`src/rtl/sys_ctrl_pkg.sv`:
```
// Shared definitions for the command controller: command codes, FSM states
// and the default register file locations of the ALU operands.
package sys_ctrl_pkg;

    localparam logic [7:0] CMD_WR      = 8'hAA;
    localparam logic [7:0] CMD_RD      = 8'hBB;
    localparam logic [7:0] CMD_ALU_OP  = 8'hCC;
    localparam logic [7:0] CMD_ALU_NOP = 8'hDD;

    localparam int OPA_ADDR_DEF = 0;
    localparam int OPB_ADDR_DEF = 1;

    typedef enum logic [3:0] {
        ST_IDLE     = 4'd0,
        ST_WR_ADDR  = 4'd1,
        ST_WR_DATA  = 4'd2,
        ST_RD_ADDR  = 4'd3,
        ST_RD_WAIT  = 4'd4,
        ST_OPA      = 4'd5,
        ST_OPB      = 4'd6,
        ST_FUNC     = 4'd7,
        ST_ALU_WAIT = 4'd8,
        ST_TX_LO    = 4'd9,
        ST_TX_HI    = 4'd10
    } state_t;

endpackage

```
`src/rtl/sys_ctrl_tx_seq.sv`:
```
// Result serializer: presents one or two bytes (LSB first) on a valid/ready
// interface, holding each byte stable until the transmitter accepts it.
module sys_ctrl_tx_seq #(
    parameter int DATA_WIDTH = 8
) (
    input  logic                    i_clk,
    input  logic                    i_rst,
    input  logic                    i_load,
    input  logic [1:0]              i_count,
    input  logic [2*DATA_WIDTH-1:0] i_word,
    input  logic                    i_tx_ready,
    output logic [DATA_WIDTH-1:0]   o_tx_data,
    output logic                    o_tx_valid,
    output logic                    o_fire,
    output logic                    o_last
);

    logic [DATA_WIDTH-1:0] r_data;
    logic [DATA_WIDTH-1:0] r_hi;
    logic                  r_valid;
    logic [1:0]            r_left;

    assign o_fire     = r_valid & i_tx_ready;
    assign o_last     = (r_left == 2'd1);
    assign o_tx_data  = r_data;
    assign o_tx_valid = r_valid;

    // Load a new result, or step to the next byte on each accepted transfer
    always_ff @(posedge i_clk) begin
        if (i_rst) begin
            r_data  <= '0;
            r_hi    <= '0;
            r_valid <= 1'b0;
            r_left  <= 2'd0;
        end else if (i_load) begin
            r_data  <= i_word[DATA_WIDTH-1:0];
            r_hi    <= i_word[2*DATA_WIDTH-1:DATA_WIDTH];
            r_valid <= (i_count != 2'd0);
            r_left  <= i_count;
        end else if (o_fire) begin
            if (r_left == 2'd2) begin
                r_data <= r_hi;
                r_left <= 2'd1;
            end else begin
                r_data  <= '0;
                r_valid <= 1'b0;
                r_left  <= 2'd0;
            end
        end else begin
            r_data  <= r_data;
            r_valid <= r_valid;
        end
    end

endmodule

```
`src/rtl/sys_cmd_ctrl.sv`:
```
// Byte-stream command controller: decodes write/read/ALU commands from the
// UART receiver, drives register file and ALU, and returns results via TX.
module sys_cmd_ctrl
    import sys_ctrl_pkg::*;
#(
    parameter int DATA_WIDTH    = 8,
    parameter int ADDR_WIDTH    = 4,
    parameter int ALU_OUT_WIDTH = 16,
    parameter int FUNC_WIDTH    = 4,
    parameter int OPA_ADDR      = OPA_ADDR_DEF,
    parameter int OPB_ADDR      = OPB_ADDR_DEF
) (
    input  logic                     i_clk,
    input  logic                     i_rst,
    input  logic [DATA_WIDTH-1:0]    i_rx_data,
    input  logic                     i_rx_valid,
    input  logic                     i_rx_err,
    output logic                     o_rf_wr_en,
    output logic                     o_rf_rd_en,
    output logic [ADDR_WIDTH-1:0]    o_rf_addr,
    output logic [DATA_WIDTH-1:0]    o_rf_wr_data,
    input  logic [DATA_WIDTH-1:0]    i_rf_rd_data,
    input  logic                     i_rf_rd_valid,
    output logic                     o_alu_en,
    output logic [FUNC_WIDTH-1:0]    o_alu_func,
    output logic                     o_clk_gate_en,
    input  logic [ALU_OUT_WIDTH-1:0] i_alu_out,
    input  logic                     i_alu_valid,
    output logic [DATA_WIDTH-1:0]    o_tx_data,
    output logic                     o_tx_valid,
    input  logic                     i_tx_ready,
    output logic                     o_busy,
    output logic                     o_drop
);

    state_t r_state;
    state_t w_state_nxt;

    logic                    r_rf_wr_en, r_rf_rd_en, r_alu_en, r_clk_gate_en, r_drop, r_busy;
    logic [ADDR_WIDTH-1:0]   r_rf_addr, r_addr;
    logic [DATA_WIDTH-1:0]   r_rf_wr_data;
    logic [FUNC_WIDTH-1:0]   r_alu_func, r_func;
    logic                    r_settle;

    logic                    w_rf_wr_en, w_rf_rd_en, w_alu_en, w_clk_gate_en, w_drop, w_settle;
    logic [ADDR_WIDTH-1:0]   w_rf_addr, w_addr;
    logic [DATA_WIDTH-1:0]   w_rf_wr_data;
    logic [FUNC_WIDTH-1:0]   w_alu_func, w_func;
    logic                    w_tx_load;
    logic [1:0]              w_tx_count;
    logic [2*DATA_WIDTH-1:0] w_tx_word;
    logic                    w_tx_fire, w_tx_last;
    logic                    w_rx_ok, w_is_cmd;

    assign w_rx_ok  = i_rx_valid & ~i_rx_err;
    assign w_is_cmd = (i_rx_data == DATA_WIDTH'(CMD_WR))     || (i_rx_data == DATA_WIDTH'(CMD_RD)) ||
                      (i_rx_data == DATA_WIDTH'(CMD_ALU_OP)) || (i_rx_data == DATA_WIDTH'(CMD_ALU_NOP));

    // State register
    always_ff @(posedge i_clk) begin
        if (i_rst) begin
            r_state <= ST_IDLE;
        end else begin
            r_state <= w_state_nxt;
        end
    end

    // Next-state decode; an errored byte aborts any partially received command
    always_comb begin
        w_state_nxt = r_state;
        case (r_state)
            ST_IDLE: begin
                if (w_rx_ok && (i_rx_data == DATA_WIDTH'(CMD_WR)))          w_state_nxt = ST_WR_ADDR;
                else if (w_rx_ok && (i_rx_data == DATA_WIDTH'(CMD_RD)))     w_state_nxt = ST_RD_ADDR;
                else if (w_rx_ok && (i_rx_data == DATA_WIDTH'(CMD_ALU_OP))) w_state_nxt = ST_OPA;
                else if (w_rx_ok && (i_rx_data == DATA_WIDTH'(CMD_ALU_NOP)))w_state_nxt = ST_FUNC;
                else                                                        w_state_nxt = ST_IDLE;
            end
            ST_WR_ADDR: w_state_nxt = i_rx_valid ? (i_rx_err ? ST_IDLE : ST_WR_DATA)  : r_state;
            ST_WR_DATA: w_state_nxt = i_rx_valid ? ST_IDLE : r_state;
            ST_RD_ADDR: w_state_nxt = i_rx_valid ? (i_rx_err ? ST_IDLE : ST_RD_WAIT)  : r_state;
            ST_RD_WAIT: w_state_nxt = i_rf_rd_valid ? ST_TX_LO : r_state;
            ST_OPA:     w_state_nxt = i_rx_valid ? (i_rx_err ? ST_IDLE : ST_OPB)      : r_state;
            ST_OPB:     w_state_nxt = i_rx_valid ? (i_rx_err ? ST_IDLE : ST_FUNC)     : r_state;
            ST_FUNC:    w_state_nxt = i_rx_valid ? (i_rx_err ? ST_IDLE : ST_ALU_WAIT) : r_state;
            ST_ALU_WAIT:w_state_nxt = (i_alu_valid && !r_settle) ? ST_TX_LO : r_state;
            ST_TX_LO:   w_state_nxt = w_tx_fire ? (w_tx_last ? ST_IDLE : ST_TX_HI) : r_state;
            ST_TX_HI:   w_state_nxt = w_tx_fire ? ST_IDLE : r_state;
            default:    w_state_nxt = ST_IDLE;
        endcase
    end

    // Output decode: next values of the registered strobes and data
    always_comb begin
        w_rf_wr_en    = 1'b0;
        w_rf_rd_en    = 1'b0;
        w_alu_en      = 1'b0;
        w_drop        = 1'b0;
        w_settle      = 1'b0;
        w_rf_addr     = r_rf_addr;
        w_rf_wr_data  = r_rf_wr_data;
        w_alu_func    = r_alu_func;
        w_clk_gate_en = r_clk_gate_en;
        w_addr        = r_addr;
        w_func        = r_func;
        w_tx_load     = 1'b0;
        w_tx_count    = 2'd0;
        w_tx_word     = {{DATA_WIDTH{1'b0}}, i_rf_rd_data};
        case (r_state)
            ST_IDLE:    w_drop = i_rx_valid & (i_rx_err | ~w_is_cmd);
            ST_WR_ADDR: begin
                w_drop = i_rx_valid & i_rx_err;
                w_addr = w_rx_ok ? i_rx_data[ADDR_WIDTH-1:0] : r_addr;
            end
            ST_WR_DATA: begin
                w_drop = i_rx_valid & i_rx_err;
                if (w_rx_ok) begin
                    w_rf_wr_en   = 1'b1;
                    w_rf_addr    = r_addr;
                    w_rf_wr_data = i_rx_data;
                end else begin
                    w_rf_wr_en   = 1'b0;
                end
            end
            ST_RD_ADDR: begin
                w_drop = i_rx_valid & i_rx_err;
                if (w_rx_ok) begin
                    w_rf_rd_en = 1'b1;
                    w_rf_addr  = i_rx_data[ADDR_WIDTH-1:0];
                end else begin
                    w_rf_rd_en = 1'b0;
                end
            end
            ST_OPA, ST_OPB: begin
                w_drop = i_rx_valid & i_rx_err;
                if (w_rx_ok) begin
                    w_rf_wr_en   = 1'b1;
                    w_rf_addr    = (r_state == ST_OPA) ? ADDR_WIDTH'(OPA_ADDR) : ADDR_WIDTH'(OPB_ADDR);
                    w_rf_wr_data = i_rx_data;
                end else begin
                    w_rf_wr_en   = 1'b0;
                end
            end
            ST_FUNC: begin
                w_drop = i_rx_valid & i_rx_err;
                if (w_rx_ok) begin
                    w_func        = i_rx_data[FUNC_WIDTH-1:0];
                    w_clk_gate_en = 1'b1;
                    w_settle      = 1'b1;
                end else begin
                    w_settle      = 1'b0;
                end
            end
            ST_RD_WAIT: begin
                w_drop     = i_rx_valid;
                w_tx_load  = i_rf_rd_valid;
                w_tx_count = 2'd1;
            end
            ST_ALU_WAIT: begin
                // Strobe the ALU one cycle after the clock gate opens
                w_drop     = i_rx_valid;
                w_tx_word  = i_alu_out;
                w_tx_count = 2'd2;
                if (r_settle) begin
                    w_alu_en   = 1'b1;
                    w_alu_func = r_func;
                end else if (i_alu_valid) begin
                    w_tx_load     = 1'b1;
                    w_clk_gate_en = 1'b0;
                end else begin
                    w_tx_load     = 1'b0;
                end
            end
            ST_TX_LO, ST_TX_HI: w_drop = i_rx_valid;
            default:            w_drop = 1'b0;
        endcase
    end

    // Registered outputs and command context
    always_ff @(posedge i_clk) begin
        if (i_rst) begin
            r_rf_wr_en    <= 1'b0;
            r_rf_rd_en    <= 1'b0;
            r_rf_addr     <= '0;
            r_rf_wr_data  <= '0;
            r_alu_en      <= 1'b0;
            r_alu_func    <= '0;
            r_clk_gate_en <= 1'b0;
            r_drop        <= 1'b0;
            r_busy        <= 1'b0;
            r_addr        <= '0;
            r_func        <= '0;
            r_settle      <= 1'b0;
        end else begin
            r_rf_wr_en    <= w_rf_wr_en;
            r_rf_rd_en    <= w_rf_rd_en;
            r_rf_addr     <= w_rf_addr;
            r_rf_wr_data  <= w_rf_wr_data;
            r_alu_en      <= w_alu_en;
            r_alu_func    <= w_alu_func;
            r_clk_gate_en <= w_clk_gate_en;
            r_drop        <= w_drop;
            r_busy        <= (w_state_nxt != ST_IDLE);
            r_addr        <= w_addr;
            r_func        <= w_func;
            r_settle      <= w_settle;
        end
    end

    sys_ctrl_tx_seq #(.DATA_WIDTH(DATA_WIDTH)) u_tx_seq (
        .i_clk      (i_clk),
        .i_rst      (i_rst),
        .i_load     (w_tx_load),
        .i_count    (w_tx_count),
        .i_word     (w_tx_word),
        .i_tx_ready (i_tx_ready),
        .o_tx_data  (o_tx_data),
        .o_tx_valid (o_tx_valid),
        .o_fire     (w_tx_fire),
        .o_last     (w_tx_last)
    );

    assign o_rf_wr_en    = r_rf_wr_en;
    assign o_rf_rd_en    = r_rf_rd_en;
    assign o_rf_addr     = r_rf_addr;
    assign o_rf_wr_data  = r_rf_wr_data;
    assign o_alu_en      = r_alu_en;
    assign o_alu_func    = r_alu_func;
    assign o_clk_gate_en = r_clk_gate_en;
    assign o_drop        = r_drop;
    assign o_busy        = r_busy;

endmodule

```
`config.mk`:
```
export PLATFORM = ihp-sg13g2
export DESIGN_NAME = sys_cmd_ctrl
export DESIGN_NICKNAME = d
export VERILOG_FILES = /design/src/rtl/sys_ctrl_pkg.sv /design/src/rtl/sys_ctrl_tx_seq.sv /design/src/rtl/sys_cmd_ctrl.sv
export SDC_FILE = /design/constraint.sdc
export NUM_CORES = 1
export LEC_CHECK = 0
export BUFFER_PORTS_ARGS = -buffer_cell sg13g2_buf_4
export CAP_MARGIN = 20
export CORE_MARGIN = 35
export CORE_UTILIZATION = 50
export CTS_BUF_LIST = sg13g2_buf_4 sg13g2_buf_8
export CTS_CLUSTER_DIAMETER = 150
export CTS_CLUSTER_SIZE = 6
export DETAILED_ROUTE_END_ITERATION = 16
export HOLD_SLACK_MARGIN = 0.12
export PLACE_DENSITY = 0.79
export SLEW_MARGIN = 40
export SYNTH_ARGS = -nofsm -noshare
export SYNTH_HDL_FRONTEND = slang
export SYNTH_SLANG_ARGS = --single-unit
```
`constraint.sdc`:
```
create_clock -name i_clk -period 1.36 [get_ports i_clk]
set_clock_uncertainty 0.2 [all_clocks]
set_input_delay 0.136 -clock i_clk [delete_from_list [all_inputs] [get_ports i_clk]]
set_output_delay 0.136 -clock i_clk [all_outputs]
set_load 0.02 [all_outputs]
```
==> results.yml, run 1 <==
timing:
  fin_crit_sh_pct: 101
  setup_tns_ns: -0.0491
  maxSlewViolCount: 0
  relSlewSlack_pct: 90.2
  fmax_mhz: 725
  rsz0062_at_grt: "true"
  finalCriticalPeriod_ns: 1.38
  drv_fanout: 0
  setup_violations: 4
  worstMarginPinSlew_ns: 0.247
  setup_slack_ns: -0.0190
  hold_violations: 0
global_routing:
  grt_first_pass_wirelength_um: 21200
  grtUsageTotal_pct: 6.42
  grt_max_degree: 9
  grt_pass1_vias: 3030
  grt_overflow: 0
  antenna_found_initial: 0
die:
  fp.dieW_um: 171
  core-area_um2: 9950
  dieArea_um2: 29400
  ios: 70
  start_util_pct: 51.6
  die_h_um: 171
  taps: 0
  rows: 26
synth:
  synth-xor-area-share_pct: 0.565
  ys_top_cells_by_area: "dfrbpq_1 (52%), mux2_1 (5.7%), nand2_1 (5.4%)"
  synth_cell_types: 30
  synth_area_um2: 5130
  synthSimpleGateAreaFrac_pct: 25.5
  ys_warn_count: 1
  yosysTopAreaCellShare_pct: 51.5
  ys_seq_area_share_pct: 51.5
  synth_comb_area_leader: "simple AND/OR/NAND/NOR gates"
  syn_inst: 311
  synth_mux_area_share_pct: 5.65
  yosysMostFrequentCell: "dfrbpq_1"
  synth_area_leader_cell: "dfrbpq_1"
  ys_ff_latch: 54
  synth-compound-area-share_pct: 11.7
  synth_common_cells: "dfrbpq_1 (54), nand2_1 (38), a21oi_1 (29)"
  syn-mean-instance-area_um2: 16.5
  synth_flop_cell: "dfrbpq_1"
detailed_routing:
  routed_wl_um: 15500
  wl_metal3_um: 5610
  wl_per_cell_um: 27.7
  drc: 0
  wl_metal2_um: 8860
  dr_wl_metal4_um: 972
  dr_total_vias: 3198
  drt_iter0_drc: 217
  vias_per_cell: 5.73
  ant_nets: 0
  drtPass1Iterations: 4
placed_design:
  dpl.hpwl_um: 10300
  io_buffers: 69
  dpl_worst_slack_ns: 0.0138
  gp_congestion: 0.508
  placed_area_um2: 6900
clock_tree:
  clk_latency_ns: 0.23
  clkTransAtPathRegs_ns: 0.05
  cts_tree: "built"
  clockRootBuffer: "buf_4"
  numCtsBuffers: 9
  cts_htree_levels: 3
  cts.sink_count: 54
  clockBufferDepth: 2
worst_setup_path:
  crit_fanout: 4
  reg2reg_from: "r_state[2]"
  setup.worst_path.start: "i_rf_rd_valid"
  cp.arrival_ns: 1.29
  crit_path_end: "o_busy"
  critPathLaunchType: "primary input"
  cp_cell_sequence: "dlygate4sd3_1 -> buf_4 -> nand3_1 -> buf_1 -> nand4_1 -> nor3_2 -> nand4_1 -> nor2b_1"
  cpMaxStageDelayCell: "dlygate4sd3_1"
  critPathMostFrequentCell: "nand4_1"
  rrSetupSlack_ns: -0.01
  max_stage_delay_ns: 0.36
  worstSetupEndpointType: "register"
  worstPathRequired_ns: 1.27
  r2r_cells: 8
  rr_endpoint: "o_busy"
  criticalPathCategory: "primary input to register"
layout:
  fin_area_um2: 8260
  syn_to_final_growth_pct: 60.9
  diodes: 0
  layout.nets: 597
  nFillCells: 335
  regArea_um2: 2650
  final_layout_size_suffix_gt1_share_pct: 25.1
  multi_input_area_um2: 2340
status:
  status: "complete, but fails checks"
  violations: "negative setup slack"
pwr:
  power_density_nw_per_um2: 360
  p_leak_nw: 188
  vdd.ir_drop.worst_uv: 4130
worst_hold_path:
  min_path_type: "register to register"
run:
  cap_violations: 0
-- cell type report --
cell class              instances  share of cell area, %
inverters                       6                  0.417
clock buffers                   9                   1.58
flip-flops and latches         54                   32.1
tie cells                      54                   4.74
repair buffers                203                   32.7
clock inverters                 2                  0.132
multi-input cells             230                   28.4
-- routing by layer --
layer	vias up	GRT usage, %	part of all wire, %
Metal1	1561	-	-
Metal2	1453	17.9	57
Metal3	182	8.70	36
Metal4	2	0.0917	6.3
Metal5	-	0	0.16
-- where the power goes --
part           internal (mW)  switching (mW)
sequential              2.14        0.000893
clock                  0.249           0.342
combinational          0.142          0.0973
-- logic make-up after synthesis --
group | Yosys count
other cells | 1
buf+inv | 26
mux | 16
simple gates | 153
flops | 54
xor+xnor | 2
compound gates | 59
-- timing repair --
item	4_1_cts	5_1_grt
setup endpoints to repair	3	46
pin swaps	2	26
hold endpoints to repair	47	3
hold buffers	52	3
gates resized for setup	1	52
setup buffers	0	13
-- state kept, by name (all words and copies together) (netlist names), 2 cells and up --
register / cells
o_alu_func: 4
u_tx_seq.o_tx_data: 8
r_state: 4
o_rf_addr: 4
o_rf_wr_data: 8
r_func: 4
u_tx_seq.r_hi: 8
r_addr: 4
u_tx_seq.r_left: 2
-- critical path, delay by kind of cell --
kind                   cells  cell delay (ns)
and+or+nand+nor            5             0.60
buffers and inverters      3             0.54
-- worst min-delay path by stage --
| stage | from | endpoint | slack [ns] | depth (start not counted) |
|---|---|---|---|---|
| floorplan | i_rx_valid | o_drop | 0.02 | 2 |
| global placement | u_tx_seq.r_hi[1] | u_tx_seq.r_hi[1] | 0.08 | 2 |
| detailed placement | u_tx_seq.r_hi[1] | u_tx_seq.r_hi[1] | 0.09 | 2 |
| CTS | i_rx_err | o_rf_rd_en | 0.04 | 5 |
| global route | u_tx_seq.r_hi[5] | u_tx_seq.r_hi[5] | 0.14 | 2 |
| finish | o_clk_gate_en | o_clk_gate_en | 0.12 | 2 |
-- placed cells by master (no fill, tap or decap), types with 7 or more instances in the layout --
cell           instances
nand2_1               32
nor2_1                15
nor2_2                12
nor2b_1               15
o21ai_1               13
and2_1                11
tiehi                 54
buf_1                 53
buf_8                  9
buf_2                 14
dlygate4sd3_1         55
dfrbpq_1              50
nand2_2                7
nand3_1               17
inv_1                  7
nor3_1                14
mux2_1                16
a21oi_1               27
a221oi_1               9
buf_4                 80
-- metrics by stage --
stage | hold slack, ns | util, % | instances | power, mW
2_1_floorplan | 0.0215 | - | 364 | 2.23
3_3_place_gp | 0.0820 | 69.4 | 480 | 2.32
3_5_place_dp | 0.0858 | 69.4 | 480 | 2.32
4_1_cts | 0.0366 | 79.3 | 543 | 2.95
5_1_grt | 0.137 | 83.0 | 558 | 3.05
6_report | 0.120 | 83.0 | 558 | 2.97
Power figures use the tool's default switching activity.
==> run 2, diff against run 1 <==
--- a/config.mk
+++ b/config.mk
@@ -8,13 +8,14 @@
 export BUFFER_PORTS_ARGS = -buffer_cell sg13g2_buf_4
 export CAP_MARGIN = 20
 export CORE_MARGIN = 35
-export CORE_UTILIZATION = 50
+export CORE_UTILIZATION = 30
 export CTS_BUF_LIST = sg13g2_buf_4 sg13g2_buf_8
 export CTS_CLUSTER_DIAMETER = 150
 export CTS_CLUSTER_SIZE = 6
 export DETAILED_ROUTE_END_ITERATION = 16
 export HOLD_SLACK_MARGIN = 0.12
-export PLACE_DENSITY = 0.79
+export MAX_ROUTING_LAYER = Metal4
+export PLACE_DENSITY = 0.51
 export SLEW_MARGIN = 40
 export SYNTH_ARGS = -nofsm -noshare
 export SYNTH_HDL_FRONTEND = slang
==> run 2 against run 1 <==
The run still ends with negative setup slack unresolved. Maximum frequency fell by 1.7%. Power fell by 0.72%. Global-route usage fell by 0.35 points. Utilization fell by 34 points. Critical path depth did not move. Register-to-register slack barely moved. Routed wire length fell by 15%. Die area rose by 37%. Cell count fell by 2.9%. First-iteration DRC count fell by 65%. Critical path type unchanged.
==> results.yml, run 2 (synthesis results as in run 1) <==
status:
  status: "complete, but fails checks"
  violations: "negative setup slack"
clock_tree:
  cts.sink_count: 54
  clkTransAtPathRegs_ns: 0.05
  clockRootBuffer: "buf_4"
  cts_htree_levels: 3
  clk_latency_ns: 0.24
  clockBufferDepth: 2
  hold_buffers: 57
  cts_tree: "built"
  numCtsBuffers: 9
detailed_routing:
  routed_wl_um: 13200
  drc: 0
  drtPass1Iterations: 4
  drt_iter0_drc: 77
  wl_per_cell_um: 24.4
  vias_per_cell: 5.06
  ant_nets: 0
  dr_total_vias: 2745
die:
  taps: 0
  rows: 33
  fp.dieW_um: 201
  die_h_um: 201
  dieArea_um2: 40300
  start_util_pct: 31.5
  ios: 70
  core-area_um2: 16300
timing:
  maxSlewViolCount: 0
  fin_crit_sh_pct: 103
  hold_violations: 0
  setup_slack_ns: -0.0431
  fmax_mhz: 713
  relSlewSlack_pct: 92.0
  drv_fanout: 0
  rsz0062_at_grt: "true"
  setup_violations: 1
  worstMarginPinSlew_ns: 0.202
  finalCriticalPeriod_ns: 1.40
layout:
  nFillCells: 969
  fin_util_pct: 49.3
  syn_to_final_growth_pct: 56.4
  final_common_cell: "buf_4"
  final_layout_size_suffix_gt1_share_pct: 21.8
  diodes: 0
  mostFrequentLayoutCells: "buf_4 (83), dlygate4sd3_1 (57), tiehi (54), dfrbpq_1 (50), buf_1 (40)"
  layout.nets: 581
worst_setup_path:
  crit_fanout: 2
  rr_endpoint: "o_busy"
  worstPathRequired_ns: 1.28
  criticalPathCategory: "primary input to register"
  reg2reg_from: "r_state[2]"
  cp.arrival_ns: 1.33
  r2r_cells: 8
  worstSetupEndpointType: "register"
  critPathLaunchType: "primary input"
  rrSetupSlack_ns: -0.02
placed_design:
  io_buffers: 69
  dpl.hpwl_um: 10300
  gp_congestion: 0.615
global_routing:
  grtUsageTotal_pct: 6.07
  grt_overflow: 0
  grt_pass1_vias: 3009
  grt_max_degree: 9
  grt_first_pass_wirelength_um: 19700
  antenna_found_initial: 0
pwr:
  power_density_nw_per_um2: 367
  p_seq_share_pct: 72.6
  switchingPower_mw: 0.422
  vdd.ir_drop.worst_uv: 3820
  swShare_pct: 14.3
  power_frac_clock_pct: 19.9
  power_mw: 2.95
  power.internal_mw: 2.53
  combPwrFrac_pct: 7.5
  p_leak_nw: 571
worst_hold_path:
  min_path_type: "primary input to register"
  hold_end: "o_rf_rd_en"
  hp-start: "i_rx_err"
  hold_path_depth: 5
run:
  cap_violations: 0
==> run 2: cell types whose count changed in the layout (fill, tap and decap cells not counted), moves of 4 or more <==
cell and change:
buf_1 -13, buf_2 -4, nand2_1 +4, nand2_2 -4, nor2_1 +8, nor2_2 -8
==> run 2: worst max-delay path by stage <==
stage | start | to | slack [ns]
4_1_cts | r_state[1] | o_rf_addr[3] | 0.003
2_1_floorplan | r_state[3] | o_busy | 0.007
5_1_grt | r_state[2] | o_busy | -0.07
6_report | i_rf_rd_valid | o_busy | -0.04
3_5_place_dp | r_state[2] | r_state[2] | 0.01
3_3_place_gp | r_state[1] | o_busy | -0.03
==> run 2: metal layers <==
metal   vias to the layer above  global-route usage, %  routed length (um)
Metal1                     1537                      -                   -
Metal2                     1184                   11.4                7710
Metal3                       24                   6.68                5410
Metal4                        0                      0                  97
Metal5                        -                      -                   0
==> run 2: final cells by class <==
class | instances | area (um2) | share of cell area (%)
Inverter | 6 | 32.7 | 0.407
Clock inverter | 2 | 10.9 | 0.136
Timing Repair Buffer | 187 | 2530 | 31.5
Clock buffer | 9 | 131 | 1.63
Tie cell | 54 | 392 | 4.88
Multi-Input combinational cell | 230 | 2280 | 28.4
Sequential cell | 54 | 2650 | 33.0
==> run 2: power by group through the flow <==
stage / logic (mW) / registers (mW) / clock network [mW]
global placement: 0.145 / 2.17 / 0
global route: 0.240 / 2.14 / 0.682
CTS: 0.219 / 2.14 / 0.633
detailed placement: 0.145 / 2.17 / 0
finish: 0.221 / 2.14 / 0.587
floorplan: 0.0528 / 2.17 / 0
==> run 2: worst max-delay path, cell delays in order <==
cell and delay, ns:
dlygate4sd3_1 0.40, nand3_1 0.07, buf_1 0.10, buf_1 0.08, nand4_1 0.13, nor3_2 0.14
nand4_1 0.15, nor2b_2 0.12
==> run 2: stage by stage <==
step                      instance area (um2)  instances  TNS [ns]  setup WS, ns  hold WS (ns)
after floorplan                          5520        364         0       0.00692        0.0215
after global placement                   6780        469   -0.0262       -0.0262        0.0854
after detailed placement                 6780        469         0        0.0133        0.0901
after CTS                                7870        537         0       0.00270        0.0255
after global routing                     8030        542    -0.117       -0.0650        0.0329
final                                    8030        542   -0.0431       -0.0431        0.0421
==> run 2: timing repair <==
item | 4_1_cts | 5_1_grt
pin swaps | 0 | 8
setup buffers | 0 | 6
resized for setup | 4 | 29
hold endpoints to repair | 50 | 5
endpoints found under the setup margin | 2 | 39
==> run 3, diff against run 2 <==
--- a/config.mk
+++ b/config.mk
@@ -7,6 +7,7 @@
 export LEC_CHECK = 0
 export BUFFER_PORTS_ARGS = -buffer_cell sg13g2_buf_4
 export CAP_MARGIN = 20
+export CORE_ASPECT_RATIO = 0.8
 export CORE_MARGIN = 35
 export CORE_UTILIZATION = 30
 export CTS_BUF_LIST = sg13g2_buf_4 sg13g2_buf_8
@@ -16,6 +17,7 @@
 export HOLD_SLACK_MARGIN = 0.12
 export MAX_ROUTING_LAYER = Metal4
 export PLACE_DENSITY = 0.51
+export SKIP_CTS_REPAIR_TIMING = 1
 export SLEW_MARGIN = 40
 export SYNTH_ARGS = -nofsm -noshare
 export SYNTH_HDL_FRONTEND = slang
==> run 3 against run 2 <==
The run now ends clean. Worst hold slack better by 0.057 ns. Combinational power is 4% lower. Critical path type unchanged. Global-route usage fell by 0.55 points. Maximum frequency is 6.0% higher. Non-clock buffer count shrank 24. Sequential share of layout area increased by 1.3 points. Routed wire length decreased by 2.2%.
==> results.yml, run 3 (synthesis results as in run 1) <==
timing:
  drv_fanout: 0
  fin_crit_sh_pct: 97.4
  maxSlewViolCount: 0
  setup_violations: 0
  relSlewSlack_pct: 92.2
  hold_violations: 0
  finalCriticalPeriod_ns: 1.32
  fmax_mhz: 755
  worstMarginPinSlew_ns: 0.197
  rsz0062_at_grt: "true"
clock_tree:
  clockRootBuffer: "buf_8"
  clkTransAtPathRegs_ns: 0.03
  clockBufferDepth: 2
  cts.sink_count: 54
  numCtsBuffers: 9
  clk_latency_ns: 0.18
  cts_tree: "built"
  cts_htree_levels: 3
worst_setup_path:
  crit_fanout: 3
  rrSetupSlack_ns: 0.06
  cp_cell_sequence: "dlygate4sd3_1 -> buf_4 -> or4_1 -> or3_1 -> and4_1 -> nand4_1 -> nor2b_1"
  criticalPathCategory: "primary input to register"
  max_stage_delay_ns: 0.37
  rr_endpoint: "o_busy"
  worstPathRequired_ns: 1.21
  reg2reg_from: "r_state[1]"
  critPathBufInv: 2
  critPathLaunchType: "primary input"
  cpMaxStageDelayCell: "dlygate4sd3_1"
  r2r_cells: 7
  crit_family: "simple AND/OR/NAND/NOR gates"
  worstSetupEndpointType: "register"
  cp.arrival_ns: 1.18
global_routing:
  grt_use_metal4_pct: 0
  grt_pass1_vias: 2606
  grtUsageTotal_pct: 5.52
  grt_use_metal2_pct: 9.62
  use_metal3_pct: 6.61
  grt_max_degree: 9
  antenna_found_initial: 0
  grt_first_pass_wirelength_um: 17900
  grt_overflow: 0
  grt.busiest_layer: "Metal2"
layout:
  syn_to_final_growth_pct: 50.3
  layout.nets: 557
  mostFrequentLayoutCells: "buf_4 (74), tiehi (54), dfrbpq_1 (50), dlygate4sd3_1 (41), nand2_1 (37)"
  final_layout_size_suffix_gt1_share_pct: 21.8
  fin_area_um2: 7720
  final_common_cell: "buf_4"
  diodes: 0
  nFillCells: 1005
detailed_routing:
  routed_wl_um: 12900
  drtPass1Iterations: 4
  wl_per_cell_um: 24.9
  wl_metal2_um: 7220
  vias_per_cell: 5.14
  wl_metal3_um: 5560
  dr_wl_metal4_um: 147
  drt_iter0_drc: 74
  dr_total_vias: 2660
  ant_nets: 0
  drc: 0
die:
  die_h_um: 187
  fp.dieW_um: 216
  ios: 70
  rows: 30
  taps: 0
  start_util_pct: 31.0
  dieArea_um2: 40400
  core-area_um2: 16500
run:
  cap_violations: 0
worst_hold_path:
  hp-start: "u_tx_seq.r_hi[2]"
  hold_path_depth: 2
  hold_end: "u_tx_seq.r_hi[2]"
  min_path_type: "register to register"
pwr:
  vdd.ir_drop.worst_uv: 2120
  power_density_nw_per_um2: 420
  power_mw: 3.24
  p_leak_nw: 601
placed_design:
  io_buffers: 69
  gp_congestion: 0.620
  dpl.hpwl_um: 10200
  placed_area_um2: 6720
status:
  status: "completed"
run 3: cell count changes in the layout (fill, tap and decap cells not counted), sizes merged:
| cell | before | now |
|---|---|---|
| dlygate4sd3 | 57 | 41 |
| buf | 139 | 131 |
run 3: tightest hold or removal path: stages (launching register included):
cell,delay [ns]
dfrbpq_1,0.18
nand2_1,0.04
a21oi_1,0.05
run 3: how the worst max path moves through the flow:
stage                 startpoint               endpoint  slack (ns)  cells after the start
floorplan             r_state[3]                 o_busy       0.007                      8
global placement      i_rx_valid                 o_busy       0.002                      8
detailed placement    r_state[2]       u_tx_seq.r_hi[0]     -0.0004                      6
CTS                   r_state[2]       u_tx_seq.r_hi[0]       -0.01                      6
global route          r_state[3]  u_tx_seq.o_tx_data[4]       -0.03                      6
finish              i_rx_data[6]                 o_busy        0.04                      7
run 3: power breakdown:
| part | internal [mW] | total (mW) | switching [mW] |
|---|---|---|---|
| Sequential | 2.15 | 2.15 | 0.000820 |
| Combinational | 0.132 | 0.212 | 0.0800 |
| Clock | 0.492 | 0.878 | 0.386 |
run 3: cell type report:
class	instances	area (um2)	share of cell area [%]
Multi-Input combinational cell	230	2270	29.5
Clock inverter	2	10.9	0.141
Sequential cell	54	2650	34.4
Clock buffer	9	212	2.75
Tie cell	54	392	5.08
Inverter	6	32.7	0.423
Timing Repair Buffer	163	2140	27.8
run 3: per-layer routing:
| layer | vias up | share of wire [%] |
|---|---|---|
| Metal1 | 1482 | - |
| Metal5 | - | 0 |
| Metal3 | 29 | 43 |
| Metal2 | 1149 | 56 |
| Metal4 | 0 | 1.1 |
run 3: per-stage QoR:
stage | hold slack (ns) | instances | util (%) | worst slack (ns) | setup TNS (ns)
after CTS | -0.0908 | 470 | 42.0 | -0.0137 | -0.0738
after detailed placement | 0.0879 | 459 | 40.6 | -0.000435 | -0.000435
after floorplan | 0.0215 | 364 | - | 0.00692 | 0
final | 0.0994 | 518 | 46.6 | 0.0357 | 0
after global placement | 0.0837 | 459 | 40.6 | 0.00165 | 0
after global routing | 0.112 | 518 | 46.6 | -0.0307 | -0.149
